[src/rtl/debug_responder.sv]
// debug_responder: UART command responder for pipeline debug.
// Dumps pipeline latches and registers, loads instruction memory, and controls run/step.
module debug_responder #(
  parameter int IF_ID_SIZE      = 64,
  parameter int ID_EX_SIZE      = 129,
  parameter int EX_MEM_SIZE     = 78,
  parameter int MEM_WB_SIZE     = 72,
  parameter int MAX_INSTRUCTION = 64
) (
  input  logic                               i_clk,
  input  logic                               i_rst,
  input  logic [7:0]                         i_rx_data,
  input  logic                               i_rx_valid,
  output logic [7:0]                         o_tx_data,
  output logic                               o_tx_start,
  input  logic                               i_tx_done,
  input  logic [IF_ID_SIZE-1:0]              i_if_id,
  input  logic [ID_EX_SIZE-1:0]              i_id_ex,
  input  logic [EX_MEM_SIZE-1:0]             i_ex_mem,
  input  logic [MEM_WB_SIZE-1:0]             i_mem_wb,
  output logic [4:0]                         o_reg_addr,
  input  logic [31:0]                        i_reg_data,
  output logic                               o_imem_we,
  output logic [$clog2(MAX_INSTRUCTION)-1:0] o_imem_addr,
  output logic [31:0]                        o_imem_data,
  output logic                               o_step_mode,
  output logic                               o_run,
  output logic                               o_step,
  output logic                               o_overrun
);
  localparam int AW  = $clog2(MAX_INSTRUCTION);
  localparam int M1  = IF_ID_SIZE > ID_EX_SIZE ? IF_ID_SIZE : ID_EX_SIZE;
  localparam int M2  = EX_MEM_SIZE > MEM_WB_SIZE ? EX_MEM_SIZE : MEM_WB_SIZE;
  // extra headroom keeps every zero-extension strictly wider than its source, including a 32-bit register
  localparam int SRW = (M1 > M2 ? M1 : M2) + 40;
  localparam logic [7:0] N_IF  = 8'((IF_ID_SIZE + 7) / 8);
  localparam logic [7:0] N_IDX = 8'((ID_EX_SIZE + 7) / 8);
  localparam logic [7:0] N_EXM = 8'((EX_MEM_SIZE + 7) / 8);
  localparam logic [7:0] N_MWB = 8'((MEM_WB_SIZE + 7) / 8);
  localparam logic [8:0] MAXN  = 9'(MAX_INSTRUCTION);
  localparam logic [7:0] ACK_R = 8'h52;
  localparam logic [7:0] ACK_E = 8'h45;
  localparam logic [2:0] IDLE        = 3'd0;
  localparam logic [2:0] GET_COUNT   = 3'd1;
  localparam logic [2:0] LOAD        = 3'd2;
  localparam logic [2:0] TX_BYTE     = 3'd3;
  localparam logic [2:0] TX_WAIT     = 3'd4;
  localparam logic [2:0] TX_ACK      = 3'd5;
  localparam logic [2:0] TX_ACK_WAIT = 3'd6;

  logic [2:0]     r_state;
  logic [SRW-1:0] r_sr;
  logic [7:0]     r_cnt;
  logic           r_regs;
  logic [1:0]     r_bidx;
  logic [7:0]     r_ack;
  logic [7:0]     r_hold;
  logic           r_hold_v;
  logic [7:0]     r_nwords;
  logic [7:0]     r_widx;
  logic [23:0]    r_word;
  logic           r_armed;
  logic           w_cons;
  logic           w_rx_v;
  logic [7:0]     w_rx_d;
  logic [SRW-1:0] w_src;

  always_comb begin
    w_cons = (r_state == IDLE) || (r_state == GET_COUNT) || (r_state == LOAD);
    w_rx_v = w_cons && (r_hold_v || i_rx_valid);
    w_rx_d = r_hold_v ? r_hold : i_rx_data;
    w_src  = (r_regs && r_bidx == 2'd0) ? SRW'(i_reg_data) : r_sr;
  end

  always_ff @(posedge i_clk or posedge i_rst) begin
    if (i_rst) begin
      r_state     <= IDLE;
      r_sr        <= '0;
      r_cnt       <= '0;
      r_regs      <= 1'b0;
      r_bidx      <= '0;
      r_ack       <= '0;
      r_hold      <= '0;
      r_hold_v    <= 1'b0;
      r_nwords    <= '0;
      r_widx      <= '0;
      r_word      <= '0;
      r_armed     <= 1'b0;
      o_tx_data   <= '0;
      o_tx_start  <= 1'b0;
      o_reg_addr  <= '0;
      o_imem_we   <= 1'b0;
      o_imem_addr <= '0;
      o_imem_data <= '0;
      o_step_mode <= 1'b0;
      o_run       <= 1'b0;
      o_step      <= 1'b0;
      o_overrun   <= 1'b0;
    end else begin
      o_imem_we <= 1'b0;
      o_step    <= 1'b0;
      // a byte not consumed directly this cycle lands in the holding register
      if (i_rx_valid && !(w_cons && !r_hold_v)) begin
        r_hold   <= i_rx_data;
        r_hold_v <= 1'b1;
        if (r_hold_v && !w_cons) o_overrun <= 1'b1;
      end else if (w_cons) begin
        r_hold_v <= 1'b0;
      end
      case (r_state)
        IDLE: if (w_rx_v) begin
          r_ack  <= ACK_R;
          r_regs <= 1'b0;
          case (w_rx_d)
            8'h01: begin
              r_regs     <= 1'b1;
              r_bidx     <= '0;
              o_reg_addr <= '0;
              r_cnt      <= 8'd128;
              r_state    <= TX_BYTE;
            end
            8'h02: begin r_sr <= SRW'(i_if_id);  r_cnt <= N_IF;  r_state <= TX_BYTE; end
            8'h03: begin r_sr <= SRW'(i_id_ex);  r_cnt <= N_IDX; r_state <= TX_BYTE; end
            8'h04: begin r_sr <= SRW'(i_ex_mem); r_cnt <= N_EXM; r_state <= TX_BYTE; end
            8'h05: begin r_sr <= SRW'(i_mem_wb); r_cnt <= N_MWB; r_state <= TX_BYTE; end
            8'h07: r_state <= GET_COUNT;
            8'h08: begin o_step_mode <= 1'b0; o_run <= 1'b0; r_armed <= 1'b0; end
            8'h0A: o_step <= o_step_mode && r_armed;
            8'h0D: begin
              r_armed <= r_armed || o_step_mode;
              o_run   <= o_run || !o_step_mode;
            end
            8'h11: begin
              o_step_mode <= 1'b1;
              o_run       <= 1'b0;
              r_armed     <= 1'b0;
              r_state     <= TX_ACK;
            end
            default: begin r_ack <= ACK_E; r_state <= TX_ACK; end
          endcase
        end
        GET_COUNT: if (w_rx_v) begin
          if (w_rx_d == 8'd0 || {1'b0, w_rx_d} > MAXN) begin
            r_ack   <= ACK_E;
            r_state <= TX_ACK;
          end else begin
            r_nwords <= w_rx_d;
            r_widx   <= '0;
            r_bidx   <= '0;
            r_state  <= LOAD;
          end
        end
        LOAD: if (w_rx_v) begin
          r_bidx <= r_bidx + 2'd1;
          if (r_bidx != 2'd3) begin
            r_word <= {w_rx_d, r_word[23:8]};
          end else begin
            o_imem_data <= {w_rx_d, r_word};
            o_imem_addr <= r_widx[AW-1:0];
            o_imem_we   <= 1'b1;
            r_widx      <= r_widx + 8'd1;
            if (r_widx == r_nwords - 8'd1) begin
              r_ack   <= ACK_R;
              r_state <= TX_ACK;
            end
          end
        end
        TX_BYTE: begin
          o_tx_data  <= w_src[7:0];
          r_sr       <= w_src >> 8;
          o_tx_start <= 1'b1;
          r_state    <= TX_WAIT;
        end
        TX_WAIT: if (i_tx_done) begin
          o_tx_start <= 1'b0;
          r_cnt      <= r_cnt - 8'd1;
          r_bidx     <= r_bidx + 2'd1;
          if (r_regs && r_bidx == 2'd3) o_reg_addr <= o_reg_addr + 5'd1;
          r_state    <= (r_cnt == 8'd1) ? TX_ACK : TX_BYTE;
        end
        TX_ACK: begin
          o_tx_data  <= r_ack;
          o_tx_start <= 1'b1;
          r_state    <= TX_ACK_WAIT;
        end
        TX_ACK_WAIT: if (i_tx_done) begin
          o_tx_start <= 1'b0;
          r_state    <= IDLE;
        end
        default: r_state <= IDLE;
      endcase
    end
  end
endmodule

[config.mk]
export PLATFORM = ihp-sg13g2
export DESIGN_NAME = debug_responder
export DESIGN_NICKNAME = d
export VERILOG_FILES = /design/src/rtl/debug_responder.sv
export SDC_FILE = /design/constraint.sdc
export NUM_CORES = 1
export LEC_CHECK = 0
export CAP_MARGIN = 10
export CORE_MARGIN = 17
export CORE_UTILIZATION = 58
export DETAILED_ROUTE_END_ITERATION = 8
export DONT_BUFFER_PORTS = 1
export PLACE_DENSITY = 0.76
export SETUP_SLACK_MARGIN = 0.2
export SYNTH_ARGS = -nofsm -noshare
export SYNTH_HDL_FRONTEND = slang
export SYNTH_SLANG_ARGS = --single-unit
[constraint.sdc]
create_clock -name i_clk -period 7.1 [get_ports i_clk]
set_input_delay 0.355 -clock i_clk [delete_from_list [all_inputs] [get_ports i_clk]]
set_output_delay 0.355 -clock i_clk [all_outputs]
set_load 0.05 [all_outputs]
* Word level (Yosys, flattened, before mapping)
Index checks and enable logic that the tools add are counted.
Widths: inputs -> output; s select.
** Operators by class
- Add/subtract/negate cells :: 5
- $lt $le $gt $ge :: 1
- Eq/ne operators :: 35
- Multiplexer cells :: 60
- Bitwise gates (word level) :: 2
- Reductions and logical operators :: 51
** Operators with widths (count)
- $pmux 169 s4 :: 1
- $mux 169 :: 2
- $pmux 169 s2 :: 1
- $mux 8 :: 13
- $pmux 8 s2 :: 3
- $pmux 8 s5 :: 1
- $mux 3 :: 9
- $mux 5 :: 5
- $eq 8x3->1 const B :: 3
- $eq 8x4->1 const B :: 3
- $pmux 8 s3 :: 1
- $pmux 3 s7 :: 1
- $ne 2x2->1 const B :: 10
- $reduce_and 3->1 :: 6
- $eq 8x1->1 const B :: 2
- $eq 8x2->1 const B :: 2
- $reduce_bool 2->1 :: 8
- $sub 8x1->8 const B :: 2
- $reduce_and 7->1 :: 2
- $mux 2 :: 6
- $mux 1 :: 10
- $pmux 5 s2 :: 1
- $reduce_and 5->1 :: 2
- $reduce_or 10->1 :: 1
- other kinds (31) :: 59
** Storage, ports and cells
- Register bits :: 298
- Logic and storage cells :: 176

* Depth between registers and ports, before layout
Gate-level depths: netlist (run 1).
- Word-level depth :: 7
- Gate-level depth with buffers :: 11
- Gate-level depth less buffers :: 7

* Worst setup path before layout (run 1)
OpenSTA, ideal clock, no wires.
- Path kind :: input-to-reg
- Start point :: in i_rx_data[2]
- End point :: reg r_bidx[1]
- Setup time :: 122 ps
- Arrival :: 1428 ps
- Path slack :: 5550 ps
- Stages :: 8
- Cells stage by stage :: buf_8 nor3_2 a21oi_2 nor3_1 mux2_1 a221oi_1 nor2b_1 o21ai_1
** Between the ends
- Longest elaborated chain between the ends :: 5
** Ends and longest elaborated chain
- from (decl) :: RTL line 12 : input logic [7:0] i_rx_data,
- $mux 8 (*) :: RTL line 71 : w_rx_d = r_hold_v ? r_hold : i_rx_data;
- $gt 8x7->1 or $logic_not 8->1 (tied branches) :: RTL line 143 : if (w_rx_d == 8'd0 || {1'b0, w_rx_d} > MAXN) begin
- $logic_or 1x1->1 :: RTL line 143
- $ne 2x2->1 (no source line)
- $reduce_and 7->1 (no source line) (*)
- to (signal assigned) :: RTL line 154 : r_bidx <= r_bidx + 2'd1;
- to (signal assigned) :: RTL line 177 : r_bidx <= r_bidx + 2'd1;
- to (decl) :: RTL line 55 : logic [1:0] r_bidx;
Mark *: on every way between the ends. The rest lies on a longest branch, timed or not.
A chain may end at the register's enable or synchronous reset.

* Worst setup path after layout (run 1)
- Start point :: reg r_hold_v
- End point :: reg r_sr[52]
** Between the ends
- Longest elaborated chain between the ends :: 5
** Ends and longest elaborated chain
- from (decl) :: RTL line 58 : logic r_hold_v;
- from (signal assigned) :: RTL line 84 : r_hold_v <= 1'b0;
- from (signal assigned) :: RTL line 105 : r_hold_v <= 1'b1;
- from (signal assigned) :: RTL line 108 : r_hold_v <= 1'b0;
- $mux 8 :: RTL line 71
- $eq 8x3->1 or $eq 8x2->1 (tied branches) :: RTL line 114 : case (w_rx_d)
- $pmux 169 s4 :: RTL line 114
- $mux 169 :: RTL line 111 : IDLE: if (w_rx_v) begin
- $pmux 169 s2 :: RTL line 110 : case (r_state)
- to (signal assigned) :: RTL line 170 : r_sr <= w_src >> 8;
- to (decl) :: RTL line 52 : logic [SRW-1:0] r_sr;
Several ways; a longest one is shown, not always the timed one. The select of a mux whose other input is x is not followed.

==> results of run 1 <==
how the worst min path moves through the flow:
stage,start,endpoint,slack [ns]
4_1_cts,i_id_ex[121],r_sr[121],0.15
5_1_grt,i_id_ex[121],r_sr[121],0.14
6_report,i_rx_valid,r_hold_v,0.17
2_1_floorplan,r_armed,r_armed,0.26
3_3_place_gp,r_sr[81],r_sr[81],0.27
3_5_place_dp,r_sr[86],r_sr[86],0.28
stage by stage:
step,hold WS (ns),power [mW],instance area [um2]
6_report,0.166,5.15,26700
3_5_place_dp,0.277,3.97,25000
3_3_place_gp,0.272,3.92,25000
2_1_floorplan,0.260,3.77,25400
5_1_grt,0.136,5.36,26700
4_1_cts,0.150,5.14,26700
cell usage in the layout (no fill, tap or decap), types with 14 or more instances in the layout:
cell,n
nor2_1,57
buf_16,32
nor2b_1,17
and2_1,14
nand2_1,128
buf_1,202
nand2b_1,28
mux2_1,81
o21ai_1,140
a22oi_1,247
nand3_1,19
nor3_1,15
a221oi_1,43
inv_1,81
dfrbpq_1,253
a21oi_1,105
a21o_1,68
logic make-up (layout without fill, tap and decap cells):
group,count (synthesis),in the layout,synth area share
XOR/XNOR,5,5,0.00286
AND/OR/NAND/NOR,318,318,0.105
AO/OA/AOI/OAI,609,609,0.255
flip-flops,253,253,0.488
multiplexers,82,82,0.0586
buffers and inverters,230,327,0.0910
metal layers:
layer,vias up,track usage
Metal2,5852,0.339
Metal5,-,0
Metal3,473,0.202
Metal4,5,0.00441
Metal1,5861,-
synth_stat cells, drive strengths merged:
library cell / number
nand2b: 29
nand3b: 4
o21ai: 140
nor2b: 18
nor3: 18
or2: 6
dfrbpq: 253
or3: 1
xnor2: 3
nand3: 19
xor2: 2
nor2: 63
and4: 6
mux2: 82
a21o: 69
a221oi: 43
nor4: 5
and2: 14
a22oi: 247
a21oi: 110
buf: 147
nand2: 129
inv: 83
or4: 1
nand4: 5
sequential cells by signal, summed over array words and instances, names as in the netlist, 2 cells and up:
signal and flops:
r_ack 3, r_cnt 8, o_reg_addr 5, o_imem_addr 6, r_widx 8, r_state 3, r_sr 129, r_nwords 8
o_tx_data 8, r_bidx 2, r_hold 8, o_imem_data 32, r_word 24
cell type report:
| class | count | share of cell area |
|---|---|---|
| Sequential cell | 253 | 0.464 |
| Multi-Input combinational cell | 1014 | 0.401 |
| Inverter | 83 | 0.0170 |
| Clock buffer | 42 | 0.0632 |
| Timing Repair Buffer | 202 | 0.0549 |
power breakdown:
part | internal [mW] | switching [mW]
registers | 2.48 | 0.300
logic | 0.473 | 0.721
clock network | 0.757 | 0.413
total | 3.71 | 1.43
==> flow_metrics.env, run 1 <==
export IMPL_outcome="finished clean"
export IMPL_min_path_type="in2reg"
export IMPL_final_core_util=0.627
export IMPL_critPathLaunchType="flop"
export IMPL_cts_max_level=3
export IMPL_netlist_area_um2=25400
export IMPL_required_ns=7.26
export IMPL_drv_fanout=0
export IMPL_drt_iter0_drc=885
export IMPL_metal4WireLength_um=3030
export IMPL_syn_to_final_growth_pct=5.10
export IMPL_grt_pass1_wl_um=90700
export IMPL_start_util=0.597
export IMPL_cts_setup_buffers=0
export IMPL_rsz0062_at_grt="no"
export IMPL_setup_ws_ns=4.06
export IMPL_dpl_cell_count=1552
export IMPL_reg2reg_to="r_sr[52]"
export IMPL_crit_type="reg2reg"
export IMPL_arrival_ns=3.20
export IMPL_avgViaCountPerCell=7.65
export IMPL_ios=444
export IMPL_yosys_top_cells_area="dfrbpq_1 (49%), a22oi_1 (11%), mux2_1 (5.8%)"
export IMPL_ys_warn_count=1
export IMPL_postSynthCellCount=1497
export IMPL_critPathLaunch="r_hold_v"
export IMPL_chipHeight_um=243
export IMPL_post_place_ws_ns=4.10
export IMPL_numPortBuffers=0
export IMPL_max_freq_ghz=0.329
export IMPL_routabilityCongestion=0.738
export IMPL_yosysTopAreaCell="dfrbpq_1"
export IMPL_grt_max_degree=9
export IMPL_final_cells=1594
export IMPL_cpPeakStageDelay_ns=0.73
export IMPL_min_path_cells=2
export IMPL_multi_input_area_um2=10700
export IMPL_p_leak_nw=1150
export IMPL_reg2reg_from="r_hold_v"
export IMPL_grt_overflow_total=0
export IMPL_clk_latency_ns=0.29
export IMPL_dieArea_um2=59200
export IMPL_root_buffer="buf_8"
export IMPL_metal3RoutedLength_um=26600
export IMPL_cp_slowest_cell="nor4_1"
export IMPL_period_minus_slack_ns=3.04
export IMPL_r2r_cells=12
export IMPL_wl_metal2_um=32300
export IMPL_cp_num_cells=12
export IMPL_rrSetupSlack_ns=4.06
export IMPL_clk_pin_slew_ns=0.03
export IMPL_dr_pass1_iters=4
export IMPL_cap_violations=0
export IMPL_fp_coreArea_um2=42600
export IMPL_yosysTopAreaCellShare=0.488
export IMPL_antenna_left=0
export IMPL_post_cts_resized=0
export IMPL_synth_cell_types=38
export IMPL_hold_viol=0
export IMPL_relSlewSlack=0.659
export IMPL_grt_usage=0.133
export IMPL_tns_ns=0
export IMPL_nWellTaps=0
export IMPL_maxSlewViolCount=0
export IMPL_drc_errors=0
export IMPL_cp_endpoint="r_sr[52]"
export IMPL_cts_hold_buf=0
export IMPL_dr_max_layer_used="Metal5"
export IMPL_powerDensity_nw_per_um2=193
export IMPL_fin_skew_ns=0.00736
export IMPL_fp_dieW_um=243
export IMPL_finalCritPeriodShare=0.428
export IMPL_cts_sinks=253
export IMPL_synth_seq_cells=253
export IMPL_cpLargestDelayFamily="buffers and inverters"
export IMPL_nets=1982
export IMPL_antenna_cells=0
export IMPL_clock_path_buffers=3
export IMPL_std_cell_rows=54
export IMPL_ys_seq_area_frac=0.488
export IMPL_antenna_found_initial=0
export IMPL_vias=12200
export IMPL_cp_cell_sequence="buf_1 > buf_1 > buf_1 > a21oi_1 > nor4_1 > buf_1 > buf_1 > buf_1 > buf_1 > a22oi_1 > a21o_1 > a22oi_1"
export IMPL_seqCellArea_um2=12400
export IMPL_ir_drop_mv=2.45
export IMPL_cts_tree="done"
export IMPL_wl_per_cell_um=38.8
export IMPL_grt_pass1_vias=12000
export IMPL_setup_viol=0
export IMPL_cp_num_buf_inv=7
export IMPL_cp_max_fo=8
export IMPL_drive_gt1_frac=0.0395
export IMPL_synth_area_per_cell_um2=17.0
export IMPL_critPathMostFrequentCell="buf_1"
export IMPL_routed_wl_um=61900
export IMPL_crit_path_end_kind="flop"
export IMPL_nFillCells=2112
export IMPL_syn_nets=1884
export IMPL_dp_hpwl_um=50400
export IMPL_numCtsBuffers=41
export IMPL_worst_slew_pin_slew_ns=0.855
Note: power is estimated with default switching activity, not from simulation.
==> run 2: changes to the inputs <==
==> constraint.sdc (replaced) <==
create_clock -name i_clk -period 2.9 [get_ports i_clk]
set_input_delay 0.145 -clock i_clk [delete_from_list [all_inputs] [get_ports i_clk]]
set_output_delay 0.145 -clock i_clk [all_outputs]
set_load 0.05 [all_outputs]
==> flow_metrics.env, run 2 (same netlist as run 1, synthesis figures left out) <==
export IMPL_outcome="finished clean"
export IMPL_start_util=0.597
export IMPL_clkPwrFrac=0.225
export IMPL_drive_gt1_frac=0.0439
export IMPL_fp_coreArea_um2=42600
export IMPL_fin_skew_ns=0.0148
export IMPL_root_buffer="buf_8"
export IMPL_ios=444
export IMPL_antenna_left=0
export IMPL_nets=2049
export IMPL_cap_violations=0
export IMPL_final_common_cell="dfrbpq_1"
export IMPL_relSlewSlack=0.830
export IMPL_tns_ns=0
export IMPL_fp_dieW_um=243
export IMPL_p_leak_nw=1120
export IMPL_dieArea_um2=59200
export IMPL_period_minus_slack_ns=2.40
export IMPL_min_path_type="in2reg"
export IMPL_finalCritPeriodShare=0.826
export IMPL_dp_hpwl_um=50400
export IMPL_numPortBuffers=0
export IMPL_largest_register="r_sr"
export IMPL_routed_wl_um=63900
export IMPL_grt_pass1_vias=12500
export IMPL_wl_metal2_um=33100
export IMPL_antenna_cells=0
export IMPL_wl_per_cell_um=38.5
export IMPL_setup_viol=0
export IMPL_switching_power_mw=3.52
export IMPL_switching_share=0.278
export IMPL_crit_path_end_kind="flop"
export IMPL_ir_drop_mv=7.89
export IMPL_seqPwrFrac=0.537
export IMPL_cp_max_fo=8
export IMPL_grt_pass1_wl_um=93700
export IMPL_chipHeight_um=243
export IMPL_most_common_layout_cells="dfrbpq_1 (253), a22oi_1 (247), buf_1 (207)"
export IMPL_clock_path_buffers=3
export IMPL_top_regs="r_sr (129), o_imem_data (32), r_word (24)"
export IMPL_cts_setup_buffers=0
export IMPL_worst_slew_pin_slew_ns=0.425
export IMPL_setup_ws_ns=0.504
export IMPL_maxSlewViolCount=0
export IMPL_required_ns=3.06
export IMPL_hold_viol=0
export IMPL_metal3RoutedLength_um=26900
export IMPL_metal4WireLength_um=3840
export IMPL_routabilityCongestion=0.724
export IMPL_drv_fanout=0
export IMPL_cts_max_level=3
export IMPL_grt_overflow_total=0
export IMPL_vias=12700
export IMPL_drc_errors=0
export IMPL_nWellTaps=0
export IMPL_std_cell_rows=54
export IMPL_cts_sinks=253
export IMPL_max_freq_ghz=0.417
export IMPL_largest_reg_flops=129
export IMPL_cts_tree="done"
export IMPL_antenna_found_initial=1
export IMPL_numCtsBuffers=41
export IMPL_syn_to_final_growth_pct=8.97
export IMPL_dr_pass1_iters=5
export IMPL_drt_iter0_drc=1097
export IMPL_critPathLaunchType="flop"
export IMPL_powerDensity_nw_per_um2=457
export IMPL_post_place_ws_ns=0.581
export IMPL_avgViaCountPerCell=7.64
export IMPL_crit_type="reg2reg"
export IMPL_clk_pin_slew_ns=0.02
export IMPL_grt_max_degree=9
export IMPL_p_int_mw=9.14
export IMPL_grt_usage=0.137
export IMPL_arrival_ns=2.55
export IMPL_comb_power_share=0.237
export IMPL_clk_latency_ns=0.30
export IMPL_rsz0062_at_grt="no"
-- run 2: cell types whose count changed in the layout (fill, tap and decap cells not counted), sizes merged --
cell         previous run  this run
dlygate4sd3             0        53
buf                   244       258
-- run 2: path summary, 6_finish.rpt --
kind	start	to	slack [ns]	depth (start not counted)
setup / recovery	r_hold_v	r_sr[61]	0.50	12
max in group asynchronous	i_rst	r_nwords[2]	1.50	6
setup reg to reg	r_hold_v	r_sr[61]	0.50	12
hold / removal	i_id_ex[94]	r_sr[94]	0.03	2
min in group asynchronous	i_rst	r_sr[89]	0.43	2
hold reg to reg	r_ack[6]	r_ack[6]	0.28	1
-- run 2: layout make-up --
cell class,count,area (um2)
fillers,1998,14900
repair buffers,269,2450
inverters,83,457
flip-flops and latches,253,12400
clock buffers,42,1690
multi-input cells,1014,10700
-- run 2: power by group through the flow --
stage | sequential, mW | clock, mW | combinational, mW
floorplan | 6.65 | 0 | 2.54
global placement | 6.82 | 0 | 2.79
detailed placement | 6.84 | 0 | 2.89
CTS | 6.81 | 2.87 | 2.96
global route | 6.89 | 2.98 | 3.31
finish | 6.81 | 2.85 | 3.01
-- run 2: critical path: stages (launching register included) --
cell,delay (ns)
dfrbpq_1,0.23
buf_1,0.16
buf_1,0.19
nor2b_2,0.21
a22oi_1,0.16
nor4_1,0.19
buf_2,0.19
buf_1,0.17
buf_1,0.20
buf_1,0.20
a22oi_1,0.12
a21o_1,0.14
a22oi_1,0.09
-- run 2: stage by stage --
step           hold slack, ns  cell area [um2]  std cells  utilization  power, mW
3_5_place_dp            0.261            25200       1566        0.590       9.73
2_1_floorplan           0.256            25400       1497            -       9.19
4_1_cts               0.00147            27700       1660        0.650       12.6
3_3_place_gp            0.255            25200       1566        0.590       9.61
5_1_grt               0.00695            27700       1661        0.650       13.2
6_report               0.0272            27700       1661        0.650       12.7
-- run 2: timing repair --
item | 4_1_cts | 5_1_grt
hold endpoints to repair | 53 | 1
resized for setup | 0 | 0
hold buffers | 52 | 1
-- run 2: layer usage --
layer	GRT usage	part of all wire	vias up
Metal4	0.00536	0.060	11
Metal1	-	-	6015
Metal2	0.354	0.52	6026
Metal5	0	0.00086	-
Metal3	0.205	0.42	631
==> run 3: changes to the inputs <==
--- a/config.mk
+++ b/config.mk
@@ -7,10 +7,10 @@
 export LEC_CHECK = 0
 export CAP_MARGIN = 10
 export CORE_MARGIN = 17
-export CORE_UTILIZATION = 58
+export CORE_UTILIZATION = 57
 export DETAILED_ROUTE_END_ITERATION = 8
 export DONT_BUFFER_PORTS = 1
-export PLACE_DENSITY = 0.76
+export PLACE_DENSITY = 0.77
 export SETUP_SLACK_MARGIN = 0.2
 export SYNTH_ARGS = -nofsm -noshare
 export SYNTH_HDL_FRONTEND = slang
==> constraint.sdc (replaced) <==
create_clock -name i_clk -period 2.2 [get_ports i_clk]
set_input_delay 0.11 -clock i_clk [delete_from_list [all_inputs] [get_ports i_clk]]
set_output_delay 0.11 -clock i_clk [all_outputs]
set_load 0.05 [all_outputs]
==> flow_metrics.env, run 3 (same netlist as run 1, synthesis figures left out) <==
export IMPL_grt_overflow_total=0
export IMPL_ios=444
export IMPL_min_path_type="in2reg"
export IMPL_fin_skew_ns=0.00600
export IMPL_numPortBuffers=0
export IMPL_arrival_ns=2.06
export IMPL_cp_max_fo=8
export IMPL_required_ns=2.35
export IMPL_chipHeight_um=245
export IMPL_switching_power_mw=4.70
export IMPL_nFillCells=2023
export IMPL_cp_num_buf_inv=4
export IMPL_dr_pass1_iters=5
export IMPL_grt_usage=0.138
export IMPL_drive_gt1_frac=0.0675
export IMPL_grt_max_degree=9
export IMPL_critPathMostFrequentCell="buf_1"
export IMPL_largest_register="r_sr"
export IMPL_dieArea_um2=60100
export IMPL_dp_hpwl_um=50200
export IMPL_nWellTaps=0
export IMPL_tns_ns=0
export IMPL_largest_reg_flops=129
export IMPL_cts_tree="done"
export IMPL_maxSlewViolCount=0
export IMPL_cpPeakStageDelay_ns=0.26
export IMPL_worst_slew_pin_slew_ns=0.351
export IMPL_comb_power_share=0.243
export IMPL_std_cell_rows=55
export IMPL_rsz0062_at_grt="no"
export IMPL_cpLargestDelayFamily="buffers and inverters"
export IMPL_metal4WireLength_um=3950
export IMPL_setup_ws_ns=0.293
export IMPL_most_common_layout_cells="dfrbpq_1 (252), a22oi_1 (247), buf_1 (194)"
export IMPL_cp_cell_sequence="buf_1 > mux2_1 > nor4_2 > buf_8 > buf_1 > buf_1 > a22oi_1 > nand2_1 > a22oi_1 > a21oi_1"
export IMPL_cts_max_level=3
export IMPL_drt_iter0_drc=1226
export IMPL_top_regs="r_sr (129), o_imem_data (32), r_word (24)"
export IMPL_rrSetupSlack_ns=0.29
export IMPL_nets=2091
export IMPL_relSlewSlack=0.860
export IMPL_routed_wl_um=65100
export IMPL_syn_to_final_growth_pct=11.8
export IMPL_metal3RoutedLength_um=28100
export IMPL_drc_errors=0
export IMPL_grt_pass1_vias=12700
export IMPL_routabilityCongestion=0.723
export IMPL_wl_metal2_um=33100
export IMPL_finalCritPeriodShare=0.867
export IMPL_cp_slowest_cell="mux2_1"
export IMPL_crit_path_end_kind="flop"
export IMPL_wl_per_cell_um=38.3
export IMPL_clkPwrFrac=0.223
export IMPL_outcome="finished clean"
export IMPL_clock_path_buffers=3
export IMPL_root_buffer="buf_8"
export IMPL_cts_sinks=253
export IMPL_start_util=0.580
export IMPL_avgViaCountPerCell=7.55
export IMPL_numCtsBuffers=41
export IMPL_grt_pass1_wl_um=97000
export IMPL_ir_drop_mv=10.0
export IMPL_fp_dieW_um=245
export IMPL_p_leak_nw=1170
export IMPL_hold_viol=0
export IMPL_clk_latency_ns=0.29
export IMPL_max_freq_ghz=0.524
export IMPL_setup_viol=0
export IMPL_critPathLaunchType="flop"
export IMPL_clk_pin_slew_ns=0.03
export IMPL_p_total_mw=16.9
export IMPL_seqPwrFrac=0.534
export IMPL_powerDensity_nw_per_um2=595
export IMPL_drv_fanout=0
export IMPL_antenna_cells=0
export IMPL_post_place_ws_ns=0.164
export IMPL_fp_coreArea_um2=43800
export IMPL_p_int_mw=12.2
export IMPL_antenna_found_initial=0
export IMPL_switching_share=0.278
export IMPL_vias=12900
export IMPL_final_common_cell="dfrbpq_1"
export IMPL_crit_type="reg2reg"
export IMPL_antenna_left=0
export IMPL_period_minus_slack_ns=1.91
export IMPL_cap_violations=0
[run 3: changes by cell type in the layout (fill, tap and decap cells not counted)]
cell / previous run / this run
inv_4: 0 / 1
dfrbpq_2: 0 / 1
buf_2: 9 / 32
dfrbpq_1: 253 / 252
inv_2: 3 / 2
nor4_2: 0 / 2
buf_4: 0 / 7
buf_1: 207 / 194
nor4_1: 5 / 3
buf_8: 10 / 19
dlygate4sd3_1: 53 / 69
[run 3: metrics by stage]
stage,util,hold slack [ns],cell area (um2),instances
finish,0.649,0.0188,28400,1703
global placement,0.582,0.222,25500,1587
floorplan,-,0.221,25400,1497
detailed placement,0.582,0.216,25500,1587
global route,0.649,0.0116,28400,1703
CTS,0.648,0.00410,28400,1701
[run 3: what timing repair did]
| item | CTS | global route |
|---|---|---|
| endpoints found under the hold margin | 71 | 0 |
| pin swaps | 2 | 2 |
| setup buffers | 3 | 2 |
| hold buffers | 69 | 0 |
| gates resized for setup | 3 | 11 |
| endpoints found under the setup margin | 10 | 104 |
[run 3: cell type report]
cell class | count | area, um2 | share of cell area
Sequential cell | 253 | 12400 | 0.436
Multi-Input combinational cell | 1014 | 10700 | 0.378
Timing Repair Buffer | 311 | 3140 | 0.110
Clock buffer | 42 | 1690 | 0.0594
Inverter | 83 | 461 | 0.0162
[run 3: worst paths after layout]
kind                       cells after the start   startpoint         to
hold / removal                                 2  i_id_ex[84]   r_sr[84]
setup / recovery                              10     r_hold_v   r_sr[71]
min in group asynchronous                      2        i_rst   r_sr[83]
setup reg to reg                              10     r_hold_v   r_sr[71]
max in group asynchronous                      6        i_rst  r_sr[114]
hold reg to reg                                1     r_ack[6]   r_ack[6]
[run 3: power groups by stage]
stage               clock [mW]  combinational (mW)  sequential [mW]
floorplan                    0                3.34             8.74
global placement             0                3.75             9.03
detailed placement           0                3.89             9.05
CTS                       3.78                4.00             9.02
global route              3.95                4.52             9.13
finish                    3.77                4.10             9.02
[run 3: metal layers]
metal   GRT usage  share of wire  vias up
Metal1          -              -     6084
Metal2      0.352           0.51     6119
Metal3      0.208           0.43      650
Metal4    0.00965          0.061       10
Metal5          0         0.0010        -
